===== config.mk =====
export PLATFORM = ihp-sg13g2
export DESIGN_NAME = branch_unit
export DESIGN_NICKNAME = d
export VERILOG_FILES = /design/src/rtl/branch_unit.sv
export SDC_FILE = /design/constraint.sdc
export NUM_CORES = 1
export LEC_CHECK = 0
export ABC_AREA = 1
export BUFFER_PORTS_ARGS = -buffer_cell sg13g2_buf_2
export CORE_ASPECT_RATIO = 0.6
export CORE_MARGIN = 24
export CORE_UTILIZATION = 55
export CTS_CLUSTER_DIAMETER = 200
export DETAILED_ROUTE_END_ITERATION = 10
export HOLD_SLACK_MARGIN = 0.15
export PLACE_DENSITY = 0.87
export SYNTH_ARGS = -nofsm -noshare
export SYNTH_HDL_FRONTEND = slang
export SYNTH_SLANG_ARGS = --single-unit
export TNS_END_PERCENT = 50

===== constraint.sdc =====
create_clock -name clock -period 4.3 [get_ports clock]
set_input_delay 0.645 -clock clock [delete_from_list [all_inputs] [get_ports clock]]
set_output_delay 0.645 -clock clock [all_outputs]
set_load 0.01 [all_outputs]

===== src/rtl/branch_unit.sv =====
// branch_unit: sequential branch-control unit for the LEGv8 datapath.
// Accepts one branch instruction (B, BL, BR, CBZ, CBNZ, B.cond) through a
// valid/ready handshake and sequences the control words it needs on the
// shared datapath. The states are EVAL (zero test), LINK (return-address
// write) and JUMP (PC update).
//
// Handshake: an instruction is accepted on a rising edge where
// instr_valid & instr_ready. instr_ready is high only in IDLE. instr_valid
// is ignored while busy. The producer holds instruction/flags stable while
// instr_valid is high and not yet accepted.
//
// Ports:
//   clock, reset      rising-edge clock, synchronous active-high reset
//   instr_valid/ready instruction handshake
//   instruction       32-bit instruction word, latched on accept
//   flags             {N,Z,C,V}, latched on accept
//   alu_zero          ALU zero flag, sampled at the end of EVAL
//   controlWord       {Psel,DA,SA,SB,Fsel,regW,ramW,EN_MEM,EN_ALU,EN_B,
//                      EN_PC,Bsel,PCsel,SL}, registered
//   K                 sign-extended word offset, registered
//   busy              unit is outside IDLE
//   done              one-cycle pulse in the JUMP cycle
//   taken, error      branch outcome / unsupported opcode, valid with done
//   dbg_state         current FSM state (0 IDLE, 1 EVAL, 2 LINK, 3 JUMP)
module branch_unit #(
    parameter int          DATA_WIDTH  = 64,
    parameter logic [4:0]  LINK_REG    = 5'd30,
    parameter logic [4:0]  FSEL_PASS_B = 5'b00100,
    parameter bit          ENABLE_COND = 1'b1
) (
    input  logic                  clock,
    input  logic                  reset,
    input  logic                  instr_valid,
    output logic                  instr_ready,
    input  logic [31:0]           instruction,
    input  logic [3:0]            flags,
    input  logic                  alu_zero,
    output logic [30:0]           controlWord,
    output logic [DATA_WIDTH-1:0] K,
    output logic                  busy,
    output logic                  done,
    output logic                  taken,
    output logic                  error,
    output logic [1:0]            dbg_state
);

    typedef enum logic [1:0] {S_IDLE, S_EVAL, S_LINK, S_JUMP} state_t;
    typedef enum logic [2:0] {K_B, K_BL, K_BR, K_CBZ, K_CBNZ, K_BCOND, K_BAD} kind_t;

    localparam logic [30:0] IDLE_CW = {2'b00, 5'd31, 5'd31, 5'd31, 5'd0, 9'd0};

    state_t                state_q, state_d;
    logic [31:0]           instr_q, instr_d;
    logic [3:0]            flags_q, flags_d;
    logic                  taken_r_q, taken_r_d;
    logic [30:0]           cw_q, cw_d;
    logic [DATA_WIDTH-1:0] k_q, k_d;
    logic                  done_q, done_d;
    logic                  taken_q, taken_d;
    logic                  error_q, error_d;

    logic                  accept;
    kind_t                 kind;
    logic                  cond_true;
    logic [1:0]            psel;
    logic [4:0]            da, sa, sb, fsel;
    logic                  reg_w, en_alu, en_pc, pcsel;

    // Condition codes: bits [3:1] select the base test, bit 0 inverts it
    // (except 111x, which is always true).
    function automatic logic cond_eval(input logic [3:0] c, input logic [3:0] f);
        logic n, z, cf, v, base;
        n  = f[3];
        z  = f[2];
        cf = f[1];
        v  = f[0];
        case (c[3:1])
            3'b000:  base = z;
            3'b001:  base = cf;
            3'b010:  base = n;
            3'b011:  base = v;
            3'b100:  base = cf & ~z;
            3'b101:  base = (n == v);
            3'b110:  base = ~z & (n == v);
            default: base = 1'b1;
        endcase
        return (c[0] && c[3:1] != 3'b111) ? ~base : base;
    endfunction

    always_comb begin
        accept  = instr_valid & (state_q == S_IDLE);
        // Outputs are registered, so decode works on the word that will be
        // latched: the incoming one on accept, the held one otherwise.
        instr_d = accept ? instruction : instr_q;
        flags_d = accept ? flags : flags_q;

        if (instr_d[31:26] == 6'b000101)                       kind = K_B;
        else if (instr_d[31:26] == 6'b100101)                  kind = K_BL;
        else if (instr_d[31:21] == 11'b11010110000)            kind = K_BR;
        else if (instr_d[31:24] == 8'b10110100)                kind = K_CBZ;
        else if (instr_d[31:24] == 8'b10110101)                kind = K_CBNZ;
        else if (ENABLE_COND && instr_d[31:24] == 8'b01010100) kind = K_BCOND;
        else                                                   kind = K_BAD;

        cond_true = cond_eval(instr_d[3:0], flags_d);

        state_d   = state_q;
        taken_r_d = taken_r_q;
        case (state_q)
            S_IDLE: if (accept) begin
                case (kind)
                    K_BL:           state_d = S_LINK;
                    K_CBZ, K_CBNZ:  state_d = S_EVAL;
                    default:        state_d = S_JUMP;
                endcase
                case (kind)
                    K_B, K_BL, K_BR: taken_r_d = 1'b1;
                    K_BCOND:         taken_r_d = cond_true;
                    default:         taken_r_d = 1'b0;
                endcase
            end
            S_EVAL: begin
                state_d   = S_JUMP;
                taken_r_d = (kind == K_CBNZ) ? ~alu_zero : alu_zero;
            end
            S_LINK:  state_d = S_JUMP;
            default: state_d = S_IDLE;
        endcase

        psel   = 2'b00;
        da     = 5'd31;
        sa     = 5'd31;
        sb     = 5'd31;
        fsel   = 5'd0;
        reg_w  = 1'b0;
        en_alu = 1'b0;
        en_pc  = 1'b0;
        pcsel  = 1'b0;
        case (state_d)
            S_EVAL: begin
                // SA=XZR with A|B passes Rt through the ALU for the zero test.
                sb     = instr_d[4:0];
                fsel   = FSEL_PASS_B;
                en_alu = 1'b1;
            end
            S_LINK: begin
                da    = LINK_REG;
                reg_w = 1'b1;
                en_pc = 1'b1;
            end
            S_JUMP: begin
                if (!taken_r_d) begin
                    psel = 2'b01;
                end else if (kind == K_BR) begin
                    psel = 2'b10;
                    sa   = instr_d[9:5];
                end else begin
                    psel  = 2'b11;
                    pcsel = 1'b1;
                end
            end
            default: ;
        endcase
        cw_d = {psel, da, sa, sb, fsel, reg_w, 1'b0, 1'b0, en_alu, 1'b0, en_pc, 1'b0, pcsel, 1'b0};

        k_d = '0;
        if (state_d != S_IDLE) begin
            case (kind)
                K_B, K_BL:                 k_d = {{(DATA_WIDTH-26){instr_d[25]}}, instr_d[25:0]};
                K_CBZ, K_CBNZ, K_BCOND:    k_d = {{(DATA_WIDTH-19){instr_d[23]}}, instr_d[23:5]};
                default:                   k_d = '0;
            endcase
        end

        done_d  = (state_d == S_JUMP);
        taken_d = done_d & taken_r_d;
        error_d = done_d & (kind == K_BAD);
    end

    always_ff @(posedge clock) begin
        if (reset) begin
            state_q   <= S_IDLE;
            instr_q   <= '0;
            flags_q   <= '0;
            taken_r_q <= 1'b0;
            cw_q      <= IDLE_CW;
            k_q       <= '0;
            done_q    <= 1'b0;
            taken_q   <= 1'b0;
            error_q   <= 1'b0;
        end else begin
            state_q   <= state_d;
            instr_q   <= instr_d;
            flags_q   <= flags_d;
            taken_r_q <= taken_r_d;
            cw_q      <= cw_d;
            k_q       <= k_d;
            done_q    <= done_d;
            taken_q   <= taken_d;
            error_q   <= error_d;
        end
    end

    assign instr_ready = (state_q == S_IDLE);
    assign busy        = (state_q != S_IDLE);
    assign controlWord = cw_q;
    assign K           = k_q;
    assign done        = done_q;
    assign taken       = taken_q;
    assign error       = error_q;
    assign dbg_state   = state_q;

endmodule


==> results of run 1 <==
state kept, by name, indices dropped and copies added (netlist names):
register	cells
instr_q	32
K	26
controlWord	16
flags_q	4
dbg_state	2
done	1
error	1
taken	1
taken_r_q	1
worst min path at each step:
stage,from,to,slack [ns],cells past startpoint
global placement,flags_q[3],flags_q[3],0.35,3
floorplan,flags_q[3],flags_q[3],0.34,3
finish,instr_q[17],instr_q[17],0.37,3
global route,instr_q[21],instr_q[21],0.39,3
detailed placement,instr_q[17],instr_q[17],0.36,3
CTS,instr_q[17],instr_q[17],0.37,3
cells by family after synthesis:
group           share of synthesized area (%)
flops                                    57.5
buf+inv                                  11.3
simple gates                             21.9
mux                                     0.253
other cells                             0.203
xor+xnor                                0.203
compound gates                           8.60
layout make-up:
class,count,area (sq um),share of cell area [%]
Inverter,40,220,2.32
Clock inverter,12,65.3,0.692
Tie cell,97,704,7.45
Sequential cell,84,4120,43.6
Timing Repair Buffer,157,1370,14.5
Clock buffer,17,749,7.93
Multi-Input combinational cell,258,2220,23.5
per-stage QoR:
stage / cells / worst slack [ns] / hold WS [ns] / power (mW)
2_1_floorplan: 551 / 2.14 / 0.336 / 1.64
3_3_place_gp: 636 / 1.73 / 0.351 / 1.78
3_5_place_dp: 636 / 1.55 / 0.363 / 1.80
4_1_cts: 665 / 1.84 / 0.372 / 2.64
5_1_grt: 665 / 1.60 / 0.391 / 2.76
6_report: 665 / 1.77 / 0.366 / 2.63
report_power, final:
part / switching [mW] / internal, mW
clock network: 0.252 / 0.564
logic: 0.371 / 0.182
registers: 0.0313 / 1.23
cells in the final DEF, fill, tap and decap left out, types with 2 or more instances in the layout:
cell type	Yosys	final
nor2_1	71	71
buf_16	0	16
nor3_2	2	2
nand3b_1	2	2
nand2b_1	38	38
dfrbpq_1	84	84
nand4_1	5	5
nor2_2	2	2
nand2_1	45	45
nor2b_1	4	4
tielo	1	9
buf_2	4	128
and2_1	2	2
inv_1	39	51
buf_1	63	29
o21ai_1	31	31
nor3_1	6	6
nand3_1	13	13
a22oi_1	18	18
tiehi	1	88
a21oi_1	14	14
cell usage after synthesis:
master,count
dfrbpq_1,84
nor2_1,71
buf_1,63
nand2_1,45
inv_1,39
nand2b_1,38
o21ai_1,31
a22oi_1,18
a21oi_1,14
nand3_1,13
nor3_1,6
nand4_1,5
buf_2,4
nor2b_1,4
buf_8,3
and2_1,2
buf_4,2
nand3b_1,2
nor2_2,2
nor3_2,2
a21o_1,1
and3_1,1
inv_2,1
mux2_1,1
nand2_2,1
tiehi,1
tielo,1
xnor2_1,1
per-layer routing:
metal | track usage (%) | up-vias | routed length [um]
Metal5 | 0 | - | 0
Metal4 | 0.0347 | 0 | 497
Metal3 | 12.9 | 93 | 7000
Metal2 | 22.0 | 1444 | 9220
Metal1 | - | 1769 | -
worst reg2reg max path: cells and delay by family (launching register included):
kind	cells	stage delay, ns
AND/OR/NAND/NOR	7	0.84
AO/OA/AOI/OAI	3	0.53
flip-flops	1	0.23
buffers and inverters	5	0.70
==> metrics, run 1 <==
first-pass GRT wire length 24200 um; Rows 22; CP endpoint kind register; syn avg cell area 15.7 sq um; CTS buffer count 17; I/O Buffers 128; Distinct cells, synth 28; Slew headroom 81.0%; PwrDens 279 mW/mm^2; total die area 0.0266 sq mm; Yosys reg bits 84; post-cts resize count 0; Max VDD drop 7170 uV; cell area after layout 0.00945 sq mm; antenna violations before repair 0; # Taps 0; Post-CTS Setup Bufs 0; cells along the critical path buf_2 > nand2_2 > buf_1 > o21ai_1 > nand2_1 > nor3_2 > inv_2 > o21ai_1 > nand2_1 > inv_1 > nor2_2 > o21ai_1 > buf_1 > buf_1 > nor2_1; detailed router's first-iteration violation count 234; setup tns final 0 ns; required time of the critical path 4.47 ns; # DRC 0; htree depth 4; synth warn 1; Reg2Reg Setup Slack 1.88 ns; maximum clock rate 0.396 GHz; first drt pass iteration count 4; DP Wirelength 13300 um; synth-to-layout area growth 31.9%; Skew-Pair Late Insertion Delay 0.29 ns; Chip Height 136 um; Final GP Congestion 0.541; Critical Path Slowest Stage Cell nor3_2; Final Hold Violating Endpoints 0; cts hold-fix bufs 0; Reg-to-Reg Start dbg_state[1]; post-layout min period 2.53 ns; vias per cell 4.97; CP Data Arrival Time 2.70 ns; WP depth 15; largest net degree at the start of global routing 17; fin. max-slew vios 0; Filler cells 517; largest cells by area after synthesis dfrbpq_1 57%, nor2_1 7.2%, buf_1 6.4%; Worst Setup SP instr_valid; antenna cells 0; Worst Path Buf+Inv 6; placed inst area 0.00863 sq mm; Post-Syn Area 0.00716 sq mm; vias in the first global route 3347; Layout Nets 695; CP startpoint kind primary input; vias 3306; clock-pin slew on the worst setup and hold paths 0.03 ns; starting density of the core 58.6%; Least-Margin Pin Slew 0.476 ns; total gr overflow 0; pins over their fanout limit 1; CP max stage delay 0.25 ns; most area-hungry cell type in the Yosys netlist dfrbpq_1; sequential share of the synthesized area 57.5%; IO Pins 142; Lkg Pwr 240 nW; clk sinks 84; Post-DRT Antenna Nets 0; Mapped Cells 456; CP top delay family buffers and inverters; period utilisation layout 58.7%; Bufs on Longest Clock Path 2; Critical Path Sink K[11]; cells on worst reg2reg path 15; share of cells above drive strength 1 22.7%; clk root buf buf_8; r2r endpoint K[11]; WS Path Type primary input to register; GR Util All Layers 8.40%; DR WL/cell 25.1 um; HP Class register to register; # setup viols final 0; status finished, violations left; failing checks fanout limit; core area 0.0122 sq mm; total wire length 16700 um; die width 195 um; clock skew 0.00420 ns; Worst Path Max Fanout 8; RSZ-0062 raised after global routing no; post-layout util 77.3%; top-area cell type share of the netlist area 57.5%; TritonCTS clock tree done; Max Cap Violations 0
Power figures use the tool's default switching activity.
==> run 2, diff against run 1 <==
Settings changed: CORE_UTILIZATION 55 to 51, PLACE_DENSITY 0.87 to 0.81.
Clock period 4.3 ns to 2.6 ns, I/O delays scaled along.
==> run 2 against run 1 <==
Compared with the run above:
- the flow still finishes with violations (fanout limit)
- clock-buffer cell count did not move
- core utilization decreased by 5.6 points
- via count about the same
- critical path type is now register to register
- critical endpoint is now controlWord[1]
- largest power group unchanged
==> metrics, run 2 (same netlist as run 1, synthesis figures left out) <==
CP Data Arrival Time 2.40 ns; Critical Path Slowest Stage Cell and3_1; most frequent cells in the layout 128 x buf_2, 88 x tiehi, 84 x dfrbpq_1; Worst Path Max Fanout 8; antenna violations before repair 0; Pint 3.28 mW; die width 201 um; Final Hold Violating Endpoints 0; post-layout min period 2.23 ns; largest net degree at the start of global routing 17; maximum clock rate 0.448 GHz; total wire length 16300 um; placed instance count 644; detailed router's first-iteration violation count 239; HP Class primary input to register; post-layout util 71.7%; Hold Startpoint reset; TritonCTS clock tree done; Clk pwr share 31.2%; Metal3 Routed Length 7230 um; post-cts resize count 0; clock-pin slew on the worst setup and hold paths 0.03 ns; fin. max-slew vios 0; share of cells above drive strength 1 22.6%; first drt pass iteration count 4; vias in the first global route 3426; CP startpoint kind register; wl on Metal2 8820 um; Layout Nets 703; Reg-to-Reg Start dbg_state[1]; top sig layer Metal4; Biggest register instr_q; clk sinks 84; Max Cap Violations 0; htree depth 4; first-pass GRT wire length 24000 um; status finished, violations left; Slew headroom 89.5%; Post-CTS Setup Bufs 0; # setup viols final 0; # Taps 0; switching share of power 24.5%; failing checks fanout limit; setup tns final 0 ns; RSZ-0062 raised after global routing no; Final GP Congestion 0.519; starting density of the core 54.0%; I/O Buffers 128; fin cells 673; cts hold-fix bufs 0; Chip Height 140 um; Max VDD drop 5460 uV; IO Pins 142; max reg flops 32; Worst Setup SP dbg_state[1]; commonest non-fill, non-tap cell in the layout buf_2; total die area 0.0281 sq mm; required time of the critical path 2.77 ns; CP dominant cell by count nand2_1; total gr overflow 0; antenna cells 0; Lkg Pwr 290 nW; CTS buffer count 17; CP max stage delay 0.29 ns; Metal4 wire length 231 um; Post-DRT Antenna Nets 0; CP endpoint kind register; Least-Margin Pin Slew 0.263 ns; switching power 1.06 mW; Final Power 4.35 mW; WS Path Type register to register; synth-to-layout area growth 32.9%; vias per cell 4.91; PwrDens 456 mW/mm^2; pins over their fanout limit 1; Bufs on Longest Clock Path 2; placed inst area 0.00871 sq mm; DR WL/cell 24.2 um; Flop pwr share 48.0%; cells along the critical path nor2_2 > nand2_2 > buf_1 > buf_1 > nand2b_1 > o21ai_1 > inv_1 > nor3_1 > and3_1 > nand2b_1 > nor2_1 > nand2_1 > nand2_1 > nand2_1 > nand2_1 > nor2_1; vias 3303; DP Wirelength 13400 um; Skew-Pair Late Insertion Delay 0.29 ns; combinational fraction of design power 20.8%; clk root buf buf_8; GR Util All Layers 7.81%; # DRC 0; core area 0.0133 sq mm; Rows 23; period utilisation layout 85.9%; clock skew 0.00465 ns; cell area after layout 0.00952 sq mm
-- run 2: changes by cell type in the layout (fill, tap and decap cells not counted), sizes merged --
cell	delta
buf	+8
-- run 2: path summary, 6_finish.rpt --
path | to | slack [ns] | cells past startpoint
worst max-delay path | controlWord[1] | 0.37 | 16
worst min register to register | instr_q[10] | 0.36 | 3
worst max register to register | controlWord[1] | 0.37 | 16
worst min-delay path | dbg_state[0] | 0.26 | 2
-- run 2: metrics by stage --
| step | hold WS [ns] | worst slack [ns] |
|---|---|---|
| finish | 0.263 | 0.366 |
| global route | 0.238 | 0.139 |
| CTS | 0.242 | 0.394 |
| detailed placement | 0.353 | 0.270 |
| global placement | 0.349 | 0.408 |
| floorplan | 0.336 | 0.697 |
-- run 2: area by class of cell --
class / count / area, sq um
clock inverter: 12 / 65.3
multi-input combinational: 258 / 2220
inverter: 40 / 220
fill: 662 / 3750
sequential: 84 / 4120
timing repair buffer: 165 / 1450
clock buffer: 17 / 749
tie: 97 / 704
-- run 2: layer usage --
metal	global-route usage, %	vias to the layer above
Metal2	19.0	1459
Metal5	0	-
Metal4	0	0
Metal3	12.8	52
Metal1	-	1792
-- run 2: critical path: cells and delay by family (launching register included) --
kind | cells | cell delay [ns]
AOI/OAI and AO/OA | 1 | 0.08
buffers and inverters | 3 | 0.45
DFF | 1 | 0.25
and+or+nand+nor | 12 | 1.35
-- run 2: power groups by stage --
stage          combinational (mW)  sequential [mW]  clock (mW)
2_1_floorplan               0.608             2.10           0
3_3_place_gp                0.858             2.10           0
3_5_place_dp                0.880             2.10           0
4_1_cts                     0.892             2.09        1.37
5_1_grt                      1.02             2.10        1.42
6_report                    0.903             2.09        1.35
==> run 3, diff against run 2 <==
Settings changed: CAP_MARGIN set to 0, CORE_UTILIZATION 51 to 55, PLACE_DENSITY 0.81 to 0.87.
Clock period 2.6 ns to 2.74 ns, I/O delays scaled along.
==> run 3 against run 2 <==
Compared with the run above:
- the run still ends with fanout limit unresolved
- register-to-register slack better by 0.07 ns
- sequential power down 5%
- maximum frequency down 2.9%
- clock power down 4%
- cell area down 0.44%
- clock skew about the same
- clock-buffer cell count unchanged
- global-route usage up 0.39 points
- wire length down 0.52%
- largest power group unchanged
==> metrics, run 3 (same netlist as run 1, synthesis figures left out) <==
Worst Hold Path Cells 2; total wire length 16200 um; Hold Slack 0.277 ns; Slew headroom 88.4%; core area 0.0122 sq mm; Final GP Congestion 0.545; starting density of the core 58.6%; Skew-Pair Late Insertion Delay 0.29 ns; wl on Metal2 8790 um; Max Cap Violations 0; CTS buffer count 17; clock skew 0.00497 ns; Bufs on Longest Clock Path 2; TritonCTS clock tree done; GR Util All Layers 8.20%; largest net degree at the start of global routing 17; vias 3259; fin. max-slew vios 0; clk sinks 84; Post-CTS Setup Bufs 0; WS Path Type register to register; DP Wirelength 13300 um; max reg flops 32; Layout Nets 699; pins over their fanout limit 1; PwrDens 434 mW/mm^2; vias per cell 4.87; worst setup margin 0.439 ns; failing checks fanout limit; antenna cells 0; Metal3 Routed Length 6820 um; Lkg Pwr 238 nW; first-pass GRT wire length 23800 um; Rows 22; period utilisation layout 84.0%; commonest non-fill, non-tap cell in the layout buf_2; Post-DRT Antenna Nets 0; share of cells above drive strength 1 22.9%; Post-Place Worst Slack 0.297 ns; HP Class primary input to register; Biggest register instr_q; # Taps 0; setup tns final 0 ns; Reg2Reg Setup Slack 0.44 ns; Least-Margin Pin Slew 0.290 ns; clock-pin slew on the worst setup and hold paths 0.03 ns; antenna violations before repair 0; Max VDD drop 7420 uV; post-cts resize count 0; synth-to-layout area growth 32.3%; total gr overflow 0; CP Data Arrival Time 2.47 ns; Metal4 wire length 582 um; Final Hold Violating Endpoints 0; most frequent cells in the layout 130 x buf_2, 88 x tiehi, 84 x dfrbpq_1; RSZ-0062 raised after global routing no; Chip Height 136 um; # setup viols final 0; Worst Path Max Fanout 8; status finished, violations left; DR WL/cell 24.2 um; CP endpoint kind register; die width 195 um; IO Pins 142; htree depth 4; required time of the critical path 2.91 ns; vias in the first global route 3388; # DRC 0; maximum clock rate 0.435 GHz; total die area 0.0266 sq mm; post-layout util 77.6%; CP startpoint kind register; cells on worst reg2reg path 15; clk root buf buf_8; post-layout min period 2.30 ns; detailed router's first-iteration violation count 238; first drt pass iteration count 4; I/O Buffers 128; cts hold-fix bufs 0
## run 3: cell count changes in the layout (fill, tap and decap cells not counted)
cell	delta
buf_1	-5
buf_2	+2
buf_8	-1
## run 3: path summary, 6_finish.rpt
check	start	to
hold / removal	reset	taken_r_q
setup / recovery	dbg_state[1]	K[11]
setup reg to reg	dbg_state[1]	K[11]
hold reg to reg	instr_q[16]	instr_q[16]
## run 3: worst max-delay path, stage by stage (launching register included)
cell and delay [ns]:
dfrbpq_1 0.23, nor2_2 0.11, nand2_2 0.08, buf_1 0.12, o21ai_1 0.17, nand2_1 0.12
nor3_2 0.25, inv_2 0.09, o21ai_1 0.15, nand2_1 0.07, inv_1 0.07, nor2_2 0.05
o21ai_1 0.25, buf_2 0.21, buf_2 0.15, nor2_1 0.05
## run 3: metal layers
metal | vias to the layer above | GRT usage (%) | share of wire, %
Metal2 | 1396 | 21.1 | 54
Metal1 | 1780 | - | -
Metal4 | 0 | 0 | 3.6
Metal5 | - | 0 | 0
Metal3 | 83 | 12.9 | 42
## run 3: final cells by class
cell class                 count  area, sq um
sequential                    84         4120
fill                         520         2740
multi-input combinational    258         2220
timing repair buffer         161         1400
clock buffer                  17          749
tie                           97          704
inverter                      40          220
clock inverter                12         65.3
## run 3: report_power, final
| part | internal (mW) | switching [mW] |
|---|---|---|
| Clock | 0.886 | 0.399 |
| Combinational | 0.290 | 0.560 |
| Sequential | 1.93 | 0.0453 |
| Total | 3.11 | 1.00 |
## run 3: stage by stage
| step | cells | cell area [sq um] | power, mW |
|---|---|---|---|
| after global routing | 669 | 9480 | 4.32 |
| final | 669 | 9480 | 4.11 |
| after global placement | 640 | 8660 | 2.79 |
| after detailed placement | 640 | 8660 | 2.83 |
| after CTS | 669 | 9480 | 4.13 |
| after floorplan | 551 | 7850 | 2.57 |
